--- src/rtl/uart_rx_buffer_pkg.sv ---
// uart_rx_buffer_pkg: shared UART receive widths, error codes and FIFO entry layout
package uart_rx_buffer_pkg;
    localparam int WIDTH_DATABITS = 8;
    localparam int WIDTH_ERROR = 2;
    localparam int DEPTH_DEFAULT = 16;
    typedef enum logic [WIDTH_ERROR-1:0] {
        ERR_NONE   = 2'd0,
        ERR_PARITY = 2'd1,
        ERR_STOP   = 2'd2,
        ERR_FRAME  = 2'd3
    } err_e;
    typedef struct packed {
        logic [WIDTH_ERROR-1:0] err;
        logic [WIDTH_DATABITS-1:0] data;
    } entry_t;
    localparam int ENTRY_W = $bits(entry_t);
    // an error strobe always wins and carries no data, so the byte is discarded
    function automatic entry_t make_entry(
        input logic [WIDTH_DATABITS-1:0] data,
        input logic [WIDTH_ERROR-1:0] err,
        input logic is_err
    );
        entry_t e;
        e.err = is_err ? err : '0;
        e.data = is_err ? '0 : data;
        return e;
    endfunction
endpackage

--- src/rtl/uart_rx_buffer_if.sv ---
// uart_rx_buffer_if: receiver-to-buffer strobes and buffer-to-consumer valid/ready head
interface uart_rx_buffer_if;
    import uart_rx_buffer_pkg::*;
    logic [WIDTH_DATABITS-1:0] in_data;
    logic in_valid;
    logic [WIDTH_ERROR-1:0] in_error;
    logic in_error_valid;
    logic [WIDTH_DATABITS-1:0] out_data;
    logic [WIDTH_ERROR-1:0] out_err;
    logic out_valid;
    logic out_ready;
    modport master (
        output in_data, in_valid, in_error, in_error_valid, out_ready,
        input out_data, out_err, out_valid
    );
    modport slave (
        input in_data, in_valid, in_error, in_error_valid, out_ready,
        output out_data, out_err, out_valid
    );
endinterface

--- src/rtl/uart_rx_buffer_ram.sv ---
// uart_rx_buffer_ram: unreset register array, sync write port and async read port
module uart_rx_buffer_ram #(
    parameter int DW = 10,
    parameter int AW = 4
) (
    input logic clk,
    input logic we,
    input logic [AW-1:0] wa,
    input logic [DW-1:0] wd,
    input logic [AW-1:0] ra,
    output logic [DW-1:0] rd
);
    logic [DW-1:0] mem [2**AW];
    always_ff @(posedge clk) begin
        if (we) mem[wa] <= wd;
    end
    assign rd = mem[ra];
endmodule

--- src/rtl/uart_rx_buffer.sv ---
// uart_rx_buffer: FWFT FIFO of tagged UART bytes/errors with sticky overflow and error count
module uart_rx_buffer
    import uart_rx_buffer_pkg::*;
#(
    parameter int DEPTH = DEPTH_DEFAULT,
    localparam int ADDR_W = $clog2(DEPTH)
) (
    input logic clk,
    input logic rst_n,
    uart_rx_buffer_if.slave bus,
    output logic [ADDR_W:0] level,
    output logic full,
    output logic empty,
    output logic overflow,
    output logic [7:0] err_count,
    input logic clear_status
);
    logic [ADDR_W-1:0] rd_ptr, wr_ptr;
    entry_t wr_entry, rd_entry;
    logic push, pop, accept, drop, err_push;
    assign push = bus.in_valid | bus.in_error_valid;
    assign wr_entry = make_entry(bus.in_data, bus.in_error, bus.in_error_valid);
    assign empty = level == '0;
    assign full = level == (ADDR_W+1)'(DEPTH);
    assign bus.out_valid = !empty;
    assign pop = bus.out_valid & bus.out_ready;
    // a simultaneous pop frees the slot, so a full FIFO still takes the push
    assign accept = push & (!full | pop);
    assign drop = push & full & !pop;
    assign err_push = accept & (wr_entry.err != '0);
    assign bus.out_data = empty ? '0 : rd_entry.data;
    assign bus.out_err = empty ? '0 : rd_entry.err;
    uart_rx_buffer_ram #(.DW(ENTRY_W), .AW(ADDR_W)) u_ram (
        .clk(clk),
        .we(accept),
        .wa(wr_ptr),
        .wd(wr_entry),
        .ra(rd_ptr),
        .rd(rd_entry)
    );
    always_ff @(posedge clk or negedge rst_n) begin
        if (!rst_n) begin
            rd_ptr <= '0;
            wr_ptr <= '0;
            level <= '0;
            overflow <= 1'b0;
            err_count <= '0;
        end else begin
            if (accept) wr_ptr <= wr_ptr + ADDR_W'(1);
            if (pop) rd_ptr <= rd_ptr + ADDR_W'(1);
            if (accept != pop) level <= accept ? level + (ADDR_W+1)'(1) : level - (ADDR_W+1)'(1);
            overflow <= drop | (overflow & !clear_status);
            if (err_push) err_count <= clear_status ? 8'd1 : err_count + 8'(err_count != 8'hFF);
            else if (clear_status) err_count <= '0;
        end
    end
endmodule

--- src/flat_wrapper.sv ---
// flat-port wrapper written by rule: the top's interface ports become plain ports
module uart_rx_buffer_flat import uart_rx_buffer_pkg::*;
#(
    parameter int DEPTH = DEPTH_DEFAULT,
    localparam int ADDR_W = $clog2(DEPTH)
)
  (clk, rst_n, level, full, empty, overflow, err_count, clear_status, bus_in_data, bus_in_valid, bus_in_error, bus_in_error_valid, bus_out_ready, bus_out_data, bus_out_err, bus_out_valid);
  uart_rx_buffer_if bus_i ();
  input logic clk;
  input logic rst_n;
  output logic [ADDR_W:0] level;
  output logic full;
  output logic empty;
  output logic overflow;
  output logic [7:0] err_count;
  input logic clear_status;
  input wire logic [$bits(bus_i.in_data)-1:0] bus_in_data;
  input wire logic [$bits(bus_i.in_valid)-1:0] bus_in_valid;
  input wire logic [$bits(bus_i.in_error)-1:0] bus_in_error;
  input wire logic [$bits(bus_i.in_error_valid)-1:0] bus_in_error_valid;
  input wire logic [$bits(bus_i.out_ready)-1:0] bus_out_ready;
  output wire logic [$bits(bus_i.out_data)-1:0] bus_out_data;
  output wire logic [$bits(bus_i.out_err)-1:0] bus_out_err;
  output wire logic [$bits(bus_i.out_valid)-1:0] bus_out_valid;
  assign bus_i.in_data = bus_in_data;
  assign bus_i.in_valid = bus_in_valid;
  assign bus_i.in_error = bus_in_error;
  assign bus_i.in_error_valid = bus_in_error_valid;
  assign bus_i.out_ready = bus_out_ready;
  assign bus_out_data = bus_i.out_data;
  assign bus_out_err = bus_i.out_err;
  assign bus_out_valid = bus_i.out_valid;
  uart_rx_buffer #(.DEPTH(DEPTH)) u_core (.clk(clk), .rst_n(rst_n), .bus(bus_i), .level(level), .full(full), .empty(empty), .overflow(overflow), .err_count(err_count), .clear_status(clear_status));
endmodule
--- config.mk ---
export PLATFORM = asap7
export DESIGN_NAME = uart_rx_buffer_flat
export DESIGN_NICKNAME = d
export VERILOG_FILES = /design/src/rtl/uart_rx_buffer_pkg.sv /design/src/rtl/uart_rx_buffer_if.sv /design/src/rtl/uart_rx_buffer_ram.sv /design/src/rtl/uart_rx_buffer.sv /design/src/flat_wrapper.sv
export SDC_FILE = /design/constraint.sdc
export NUM_CORES = 1
export LEC_CHECK = 0
export ABC_AREA = 0
export BUFFER_PORTS_ARGS = -buffer_cell BUFx2_ASAP7_75t_R
export CAP_MARGIN = 20
export CORE_ASPECT_RATIO = 0.7
export CORE_MARGIN = 1.2
export CORE_UTILIZATION = 34
export CORNER = TC
export DETAILED_ROUTE_END_ITERATION = 8
export MAX_ROUTING_LAYER = M5
export PLACE_DENSITY = 0.55
export SLEW_MARGIN = 20
export SYNTH_ARGS = -nofsm -noshare
export SYNTH_HDL_FRONTEND = slang
export SYNTH_SLANG_ARGS = --single-unit
--- constraint.sdc ---
# times in ps, capacitances in fF
create_clock -name clk -period 439 [get_ports clk]
set_clock_uncertainty 10 [all_clocks]
set_input_delay 21.95 -clock clk [delete_from_list [all_inputs] [get_ports clk]]
set_output_delay 21.95 -clock clk [all_outputs]
set_load 1 [all_outputs]
==> flow_metrics.env, run 1 <==
export IMPL_status="finished clean"
export IMPL_hpwlAfterDp_um=1670
export IMPL_synthArstFlopShare_pct=12.1
export IMPL_synth_top_cells_by_area="DFFHQNx1, AO21x1, NOR2x1, DFFASRHQNx1, AND2x2"
export IMPL_slowest_delay_ps=71
export IMPL_cp_cell_sequence="BUFx10 -> INVx1 -> BUFx6f -> AO21x1 -> OAI21x1 -> OA21x2 -> AO32x1 -> BUFx2"
export IMPL_finalSetupViolCount=0
export IMPL_routabilityCongestion=0.564
export IMPL_core_rowCount=59
export IMPL_r2r_start="u_core.level[3]"
export IMPL_clkPwrFrac_pct=18.9
export IMPL_crit_path_end_kind="output pin"
export IMPL_start_util_pct=34.7
export IMPL_die_w_um=25.6
export IMPL_grt_use_total_pct=8.88
export IMPL_synthSimpleGateAreaFrac_pct=22.6
export IMPL_clock_root_buffer="BUFx8"
export IMPL_ir_drop_v=0.00519
export IMPL_cts_buffers_inserted=17
export IMPL_cpMaxStageDelayCell="DFFASRHQNx1"
export IMPL_cts_tree="built"
export IMPL_critPathMaxFanout=37
export IMPL_fin_setup_tns_ps=0
export IMPL_critPathKind="reg -> out"
export IMPL_arrival_ps=395
export IMPL_ys_flop_type="DFFHQNx1"
export IMPL_dr_pass1_iters=4
export IMPL_synthTopCellsByCount="AO21x1, NOR2x1, DFFHQNx1"
export IMPL_fin_crit_ps=427
export IMPL_synth_distinct_cells=35
export IMPL_grt_overflow_total=0
export IMPL_h_tree_depth=4
export IMPL_synthToLayoutAreaGrowth_pct=9.74
export IMPL_synthAdderAreaFrac_pct=0.320
export IMPL_wl_per_cell_um=2.23
export IMPL_hold_class="in -> async"
export IMPL_grt_pass1_vias=7487
export IMPL_rr_worst_depth=9
export IMPL_p_leak_nw=114
export IMPL_synth_compound_area_share_pct=25.0
export IMPL_ys_seq_area_share_pct=43.1
export IMPL_drtIter0Drc=235
export IMPL_synth_comb_area_leader="compound AO/OA/AOI/OAI gates"
export IMPL_max_slew_worst_pin_slew_ps=108
export IMPL_grt_max_degree=53
export IMPL_vias_per_cell=7.10
export IMPL_clkLatencyLatePin_ps=81
export IMPL_rsz0062_at_grt="false"
export IMPL_cap_violations=0
export IMPL_seq_power_share_pct=37.0
export IMPL_vias=8287
export IMPL_drt_total_wl_um=2600
export IMPL_clockBufferDepth=2
export IMPL_hold_viol=0
export IMPL_power_mw=2.91
export IMPL_ys_warn_count=1
export IMPL_drive_gt1_share_pct=28.1
export IMPL_final_nets=1054
export IMPL_dieHeight_um=18.6
export IMPL_io_buffer_count=42
export IMPL_antennaDiodeCount=0
export IMPL_cts_clk_slew_worst_paths_ps=16
export IMPL_relSlewSlack_pct=66.3
export IMPL_ys_ff_latch=182
export IMPL_fin_crit_sh_pct=97.3
export IMPL_worstSetupStartpointType="register"
export IMPL_internal_power_mw=1.94
export IMPL_switching_share_pct=33.4
export IMPL_dieArea_um2=476
export IMPL_fin_area_um2=140
export IMPL_cts_sinks=182
export IMPL_p_per_area_nw_per_um2=20800
export IMPL_fp_coreArea_um2=368
export IMPL_drcViolationCount=0
export IMPL_cts_setup_buffers=0
export IMPL_synth_top_cell_by_area="DFFHQNx1"
export IMPL_ff2ff_setup_slack_ps=46
export IMPL_worstReg2RegEnd="u_core.level[3]"
export IMPL_slew_viol_final=0
export IMPL_netlist_instances=977
export IMPL_ioPinCount=43
export IMPL_synthDominantCellAreaShare_pct=36.5
export IMPL_synth_avg_cell_area_um2=0.131
export IMPL_place_area_um2=130
export IMPL_drtAntennaViolNets=0
export IMPL_syn_area_um2=128
export IMPL_power_frac_comb_pct=44.1
export IMPL_p_sw_mw=0.973
export IMPL_worstPathRequired_ps=407
export IMPL_synthXorXnorAreaFrac_pct=1.13
export IMPL_yosysMostFrequentCell="AO21x1"
export IMPL_timing_hold_ws_ps=7.78
export IMPL_fmax_ghz=2.34
export IMPL_grt_pass1_wl_um=4040
[power by group through the flow]
stage               combinational [mW]  sequential, mW  clock (mW)
finish                            1.28            1.08       0.551
global route                      1.36            1.09       0.571
CTS                               1.29            1.08       0.556
detailed placement                1.28            1.09           0
global placement                  1.28            1.09           0
floorplan                         1.14            1.07           0
[final cells by class]
| cell class | instances | area, µm² |
|---|---|---|
| clock inverter | 3 | 0.262 |
| timing repair buffer | 94 | 7.45 |
| fill | 1753 | 228 |
| clock buffer | 29 | 7.35 |
| tie | 22 | 0.962 |
| multi-input combinational | 651 | 62.6 |
| inverter | 68 | 3.08 |
| tap | 118 | 3.44 |
| sequential | 182 | 55.0 |
[worst max-delay path, delay by kind of cell (launching register included)]
family	cells	cell delay, ps
DFF	1	71
buffers and inverters	4	120
AOI/OAI and AO/OA	4	105
[timing repair]
item	in CTS	in global routing
resized for setup	1	4
pin swaps	0	0
cloned	0	0
hold buffers	27	0
hold endpoints to repair	71	0
endpoints found under the setup margin	1	4
[kinds of logic (layout without fill, tap and decap cells)]
group                    Yosys count  after routing
AO/OA/AOI/OAI                    321            321
AND/OR/NAND/NOR                  319            319
flip-flops                       182            182
buffers and inverters            143            194
XOR/XNOR                           9              9
adder cells (fa/ha/maj)            2              2
other                              1             22
[how the worst max path moves through the flow]
stage | slack [ps] | endpoint | startpoint | cells past startpoint
finish | 12 | bus_out_data[3] | u_core.rd_ptr[0] | 8
global route | 6 | bus_out_data[3] | u_core.rd_ptr[0] | 8
CTS | 5 | bus_out_data[3] | u_core.rd_ptr[0] | 8
detailed placement | 47 | u_core.level[3] | u_core.level[3] | 9
global placement | 50 | u_core.level[3] | u_core.level[3] | 9
floorplan | 76 | u_core.level[3] | u_core.level[1] | 10
[sequential cells by signal, summed over array words and instances, names as in the netlist]
signal / cells
u_core.u_ram.mem: 160
u_core.err_count: 8
u_core.level: 5
u_core.rd_ptr: 4
u_core.wr_ptr: 4
u_core.overflow: 1
[layout by cell type (no fill, tap or decap), types with 8 or more instances in the layout]
| cell | instances |
|---|---|
| BUFx16f | 16 |
| AND2x2 | 58 |
| OA211x2 | 43 |
| AO21x2 | 20 |
| NOR2x1 | 168 |
| BUFx2 | 71 |
| DFFASRHQNx1 | 22 |
| OA21x2 | 26 |
| OR3x1 | 18 |
| DFFHQNx1 | 160 |
| BUFx3 | 22 |
| AND3x1 | 9 |
| XNOR2x2 | 8 |
| NAND2x1 | 42 |
| OAI21x1 | 27 |
| AO32x1 | 12 |
| AND4x1 | 10 |
| TIEHIx1 | 22 |
| INVx1 | 67 |
| AO21x1 | 182 |
[through the flow]
step / cells / util, % / setup WS (ps)
after floorplan: 998 / - / 76.4
after global placement: 1108 / 35.4 / 49.7
after detailed placement: 1108 / 35.4 / 46.6
after CTS: 1167 / 38.0 / 5.10
after global routing: 1167 / 38.1 / 5.91
final: 1167 / 38.1 / 12.0
[routing by layer]
metal / vias up / wire length [µm] / global-route usage [%]
M5: 0 / 46 / 1.67
M7: - / 0 / -
M1: 3350 / - / -
M4: 44 / 143 / 1.94
M6: 0 / 0 / -
M3: 264 / 1100 / 11.7
M2: 4629 / 1310 / 18.3
No activity file was read; power rests on OpenSTA's default activity.
==> run 2, diff against run 1 <==
SYNTH_HIERARCHICAL = 1   (was unset)
SYNTH_MINIMUM_KEEP_SIZE = 0   (was unset)
==> run 2 against run 1 <==
Effect of this change:
- combinational power rose by 9%
- hold slack got worse by 2.9 ps
- first-iteration DRC count fell by 27%
- largest power group unchanged
- wire length rose by 1.7%
- sequential share of layout area fell by 0.73 points
- clock power rose by 3%
- die area rose by 2.0%
- cell count rose by 1.5%
- cell area rose by 1.9%
- highest routed layer unchanged
- power rose by 5.1%
- via count rose by 2.5%
- critical endpoint is now bus_out_data[0]
- count of clock-buffer cells in the layout fell by 5
==> flow_metrics.env, run 2 <==
export IMPL_synth_distinct_cells=38
export IMPL_fp_coreArea_um2=378
export IMPL_vias=8498
export IMPL_slew_viol_final=0
export IMPL_drtIter0Drc=172
export IMPL_synth_top_cells_by_area="DFFHQNx1, NAND2x1, OA21x2, OA211x2, DFFASRHQNx1"
export IMPL_max_slew_worst_pin_slew_ps=130
export IMPL_ys_ff_latch=182
export IMPL_synthDominantCellAreaShare_pct=35.7
export IMPL_ys_seq_area_share_pct=42.1
export IMPL_cts_buffers_inserted=17
export IMPL_io_buffer_count=42
export IMPL_drt_total_wl_um=2650
export IMPL_die_w_um=25.8
export IMPL_cts_tree="built"
export IMPL_ir_drop_v=0.00500
export IMPL_core_rowCount=60
export IMPL_p_leak_nw=116
export IMPL_finalSetupViolCount=0
export IMPL_cap_violations=0
export IMPL_grt_use_total_pct=8.81
export IMPL_ys_warn_count=34
export IMPL_h_tree_depth=4
export IMPL_cts_clk_slew_worst_paths_ps=13
export IMPL_drtAntennaViolNets=0
export IMPL_ys_flop_type="DFFHQNx1"
export IMPL_rsz0062_at_grt="false"
export IMPL_critPathMaxFanout=55
export IMPL_clkLatencyLatePin_ps=80
export IMPL_antennaDiodeCount=0
export IMPL_worstPathRequired_ps=407
export IMPL_netlist_instances=1004
export IMPL_rr_worst_depth=9
export IMPL_grt_max_degree=56
export IMPL_final_cells=1185
export IMPL_timing_hold_ws_ps=4.86
export IMPL_critPathKind="reg -> out"
export IMPL_largest_reg_flops=160
export IMPL_synthAdderAreaFrac_pct=0.313
export IMPL_relSlewSlack_pct=59.2
export IMPL_syn_area_um2=131
export IMPL_start_util_pct=34.5
export IMPL_worstSetupStartpointType="register"
export IMPL_synthSimpleGateAreaFrac_pct=23.5
export IMPL_fin_crit_ps=429
export IMPL_drcViolationCount=0
export IMPL_vias_per_cell=7.17
export IMPL_routabilityCongestion=0.566
export IMPL_cts_sinks=182
export IMPL_fin_crit_sh_pct=97.6
export IMPL_final_cell_mix="NAND2x1, DFFHQNx1, OA21x2"
export IMPL_wl_per_cell_um=2.23
export IMPL_synthTopCellsByCount="NAND2x1, DFFHQNx1, OA21x2"
export IMPL_ioPinCount=43
export IMPL_synthToLayoutAreaGrowth_pct=9.34
export IMPL_grt_overflow_total=0
export IMPL_synth_compound_area_share_pct=23.3
export IMPL_dieHeight_um=18.8
export IMPL_drive_gt1_share_pct=38.0
export IMPL_yosysMostFrequentCell="NAND2x1"
export IMPL_synth_comb_area_leader="simple AND/OR/NAND/NOR gates"
export IMPL_dr_pass1_iters=4
export IMPL_fin_setup_tns_ps=0
export IMPL_top_register="u_core/u_ram/mem"
export IMPL_synthXorXnorAreaFrac_pct=1.41
export IMPL_clock_root_buffer="BUFx8"
export IMPL_hpwlAfterDp_um=1650
export IMPL_synth_avg_cell_area_um2=0.130
export IMPL_dieArea_um2=485
export IMPL_fmax_ghz=2.33
export IMPL_clockBufferDepth=2
export IMPL_final_nets=1071
export IMPL_arrival_ps=397
export IMPL_grt_pass1_wl_um=4090
export IMPL_p_per_area_nw_per_um2=21400
export IMPL_crit_path_end_kind="output pin"
export IMPL_status="finished clean"
export IMPL_reg_largest_list="u_core/u_ram/mem (160), u_core/err_count (8), u_core/level (5)"
export IMPL_hold_class="in -> reg"
export IMPL_hold_depth=3
export IMPL_dpl_cell_count=1134
export IMPL_synthArstFlopShare_pct=12.1
export IMPL_grt_pass1_vias=7450
export IMPL_final_common_cell="NAND2x1"
export IMPL_hold_viol=0
export IMPL_synth_top_cell_by_area="DFFHQNx1"
run 2: cell types whose count changed after synthesis, moves of 24 or more:
cell,previous run,this run
OA21x2,26,124
INVx1,67,112
OA211x2,43,83
AND2x2,58,27
AO21x1,182,44
NAND2x1,42,209
NOR2x1,168,49
OAI21x1,27,3
run 2: worst paths after layout:
path | endpoint | startpoint | slack (ps)
setup reg to reg | u_core/level[4] | u_core/level[2] | 21
hold / removal | u_core/u_ram/mem[3][5] | bus_in_data[5] | 5
max in group asynchronous | u_core/err_count[7] | rst_n | 379
min in group asynchronous | u_core/wr_ptr[2] | rst_n | 6
setup / recovery | bus_out_data[0] | u_core/rd_ptr[1] | 10
hold reg to reg | u_core/u_ram/mem[8][9] | u_core/u_ram/mem[8][9] | 56
run 2: layer usage:
layer / vias up / track usage (%) / wire length [µm]
M1: 3379 / - / -
M4: 24 / 1.83 / 172
M6: 0 / - / 0
M2: 4768 / 18.9 / 1380
M3: 327 / 11.3 / 1060
M7: - / - / 0
M5: 0 / 1.30 / 29
run 2: worst max-delay path, cell delays in order, from the launching register on:
cell         delay (ps)
DFFASRHQNx1          71
INVx4                19
BUFx6f               35
NAND2x1              15
OA211x2              39
OA33x2               44
AND2x4               21
AND2x2               18
BUFx2                20
run 2: layout make-up:
type                            instances  area (µm²)
Fill cell                            1783         235
Multi-Input combinational cell        629        63.4
Sequential cell                       182        55.0
Clock buffer                           24        7.26
Timing Repair Buffer                   86        6.90
Inverter                              115        5.15
Tap cell                              120        3.50
Tie cell                               22       0.962
Clock inverter                          7       0.598
run 2: cell families after synthesis:
group	count (synthesis)
xor+xnor	11
buf+inv	192
fa+ha+maj	2
compound gates	280
flops	182
other cells	1
simple gates	336
run 2: per-stage QoR:
stage               setup WS (ps)  util [%]  total power, mW  instance area, µm²
detailed placement           23.9      35.3             2.50                 133
finish                       10.4      37.8             3.06                 143
floorplan                    40.6         -             2.36                 131
global route                 2.55      37.8             3.18                 143
global placement             26.6      35.3             2.50                 133
CTS                          10.9      37.7             3.07                 143
run 2: report_power, final:
| part | total, mW | switching, mW | internal, mW | leakage (nW) |
|---|---|---|---|---|
| Clock | 0.570 | 0.210 | 0.360 | 12.2 |
| Sequential | 1.10 | 0.177 | 0.925 | 40.2 |
| Combinational | 1.39 | 0.601 | 0.787 | 63.2 |
run 2: timing repair:
item,in CTS,in global routing
endpoints found under the setup margin,10,8
hold endpoints to repair,47,0
setup buffers,0,1
resized for setup,1,3
hold buffers,19,0
==> run 3, diff against run 2 <==
BUFFER_PORTS_ARGS = -buffer_cell BUFx3_ASAP7_75t_R   (was -buffer_cell BUFx2_ASAP7_75t_R)
PLACE_DENSITY = unset   (was 0.55)
==> run 3 against run 2 <==
Effect of this change:
- first-iteration DRC count fell by 6.4%
- via count up 1.7%
- die area unchanged
- wire length grew 3.9%
- register-to-register slack improved by 26 ps
- sequential power is essentially flat
- fmax barely moved
- largest power group unchanged
==> flow_metrics.env, run 3 (same netlist as run 2, synthesis figures left out) <==
export IMPL_h_tree_depth=4
export IMPL_fmax_ghz=2.33
export IMPL_p_sw_mw=1.02
export IMPL_internal_power_mw=2.17
export IMPL_drt_total_wl_um=2750
export IMPL_grt_use_total_pct=9.01
export IMPL_hpwlAfterDp_um=1720
export IMPL_cts_tree="built"
export IMPL_multi_input_area_um2=63.4
export IMPL_wl_per_cell_um=2.30
export IMPL_rsz0062_at_grt="false"
export IMPL_hold_viol=0
export IMPL_dp_slack_ps=53.0
export IMPL_grt_overflow_total=0
export IMPL_final_cell_mix="NAND2x1, DFFHQNx1, OA21x2"
export IMPL_wl_m3_um=1070
export IMPL_antennaDiodeCount=0
export IMPL_drtAntennaViolNets=0
export IMPL_relSlewSlack_pct=59.5
export IMPL_power_frac_comb_pct=45.4
export IMPL_reg_largest_list="u_core/u_ram/mem (160), u_core/err_count (8), u_core/level (5)"
export IMPL_cap_violations=0
export IMPL_clock_root_buffer="BUFx8"
export IMPL_largest_reg_flops=160
export IMPL_drt_m2_wl_um=1430
export IMPL_routabilityCongestion=0.574
export IMPL_worstPathRequired_ps=407
export IMPL_hold_class="in -> async"
export IMPL_clockBufferDepth=2
export IMPL_drive_gt1_share_pct=38.7
export IMPL_n_fill_cell=1731
export IMPL_status="finished clean"
export IMPL_critPathMaxFanout=47
export IMPL_worstSetupStartpointType="register"
export IMPL_max_slew_worst_pin_slew_ps=129
export IMPL_cts_clk_slew_worst_paths_ps=14
export IMPL_finalSetupViolCount=0
export IMPL_top_register="u_core/u_ram/mem"
export IMPL_arrival_ps=397
export IMPL_final_nets=1082
export IMPL_fp_coreArea_um2=378
export IMPL_vias_per_cell=7.22
export IMPL_drtIter0Drc=161
export IMPL_fin_setup_tns_ps=0
export IMPL_p_leak_nw=121
export IMPL_grt_pass1_vias=7360
export IMPL_clkPwrFrac_pct=20.0
export IMPL_dr_pass1_iters=4
export IMPL_fin_crit_sh_pct=97.7
export IMPL_dr_wl_m4_um=223
export IMPL_grt_pass1_wl_um=4140
export IMPL_synthToLayoutAreaGrowth_pct=11.9
export IMPL_p_per_area_nw_per_um2=21800
export IMPL_start_util_pct=34.5
export IMPL_final_common_cell="NAND2x1"
export IMPL_seq_power_share_pct=34.6
export IMPL_cts_buffers_inserted=17
export IMPL_fin_crit_ps=429
export IMPL_slew_viol_final=0
export IMPL_vias=8644
export IMPL_switching_share_pct=32.1
export IMPL_crit_path_end_kind="output pin"
export IMPL_cts_sinks=182
export IMPL_dieHeight_um=18.8
export IMPL_dieArea_um2=485
export IMPL_grt_max_degree=59
export IMPL_ir_drop_v=0.00542
export IMPL_fin_ws_ps=10.1
export IMPL_ioPinCount=43
export IMPL_core_rowCount=60
export IMPL_clkLatencyLatePin_ps=81
export IMPL_die_w_um=25.8
export IMPL_critPathKind="reg -> out"
export IMPL_drcViolationCount=0
export IMPL_ff_latch_area_um2=55.0
export IMPL_io_buffer_count=42
-- run 3: cell count changes in the layout (fill, tap and decap cells not counted), moves of 3 or more --
cell and change:
BUFx3 +45, INVx3 -3, BUFx2 -34, BUFx24 +4
-- run 3: repair_timing --
| action | 4_1_cts | 5_1_grt |
|---|---|---|
| resized for setup | 0 | 2 |
| endpoints found under the setup margin | 10 | 10 |
| endpoints found under the hold margin | 53 | 1 |
| pin swaps | 0 | 13 |
| hold buffers | 25 | 1 |
| setup buffers | 1 | 3 |
-- run 3: metal layers --
layer	vias up	GRT usage, %	share of wire (%)
M1	3403	-	-
M2	4841	20.1	52
M3	379	10.7	39
M4	21	2.03	8.1
M5	0	1.40	1.0
M6	0	-	0
M7	-	-	0
-- run 3: path summary, 6_finish.rpt --
check                                   startpoint                      end  slack (ps)  cells after the start
setup / recovery                  u_core/rd_ptr[1]          bus_out_data[5]          10                      9
hold / removal                               rst_n          u_core/level[0]           5                      5
setup reg to reg                   u_core/level[2]          u_core/level[4]          47                      9
hold reg to reg            u_core/u_ram/mem[12][3]  u_core/u_ram/mem[12][3]          56                      2
max in group asynchronous                    rst_n         u_core/wr_ptr[3]         380                      5
min in group clk                    bus_in_data[0]   u_core/u_ram/mem[5][0]           6                      3
-- run 3: power by group through the flow --
stage               clock network (mW)  registers (mW)  logic (mW)
global placement                     0            1.12        1.42
global route                     0.658            1.12        1.51
finish                           0.636            1.10        1.45
CTS                              0.641            1.11        1.43
floorplan                            0            1.11        1.25
detailed placement                   0            1.12        1.42
-- run 3: layout make-up --
cell class / instances / share of cell area, %
multi-input combinational: 629 / 43.4
timing repair buffer: 97 / 6.01
sequential: 182 / 37.6
tap: 120 / 2.40
clock buffer: 26 / 5.70
inverter: 115 / 3.50
clock inverter: 6 / 0.699
tie: 22 / 0.659
-- run 3: worst max-delay path: stages, from the launching register on --
cell and delay (ps):
DFFASRHQNx1 71, INVx4 18, BUFx6f 20, BUFx10 29
NAND2x1 14, OA211x2 42, OA33x2 40, AND2x4 21
AND2x2 19, BUFx3 18
-- run 3: stage by stage --
stage	hold slack [ps]	power (mW)	cell area, µm²	util [%]	instances
floorplan	-9.21	2.36	131	-	1025
global placement	21.4	2.54	134	35.6	1135
detailed placement	21.2	2.54	134	35.6	1135
CTS	0.162	3.18	146	38.5	1193
global route	3.24	3.29	146	38.7	1197
finish	5.43	3.19	146	38.7	1197
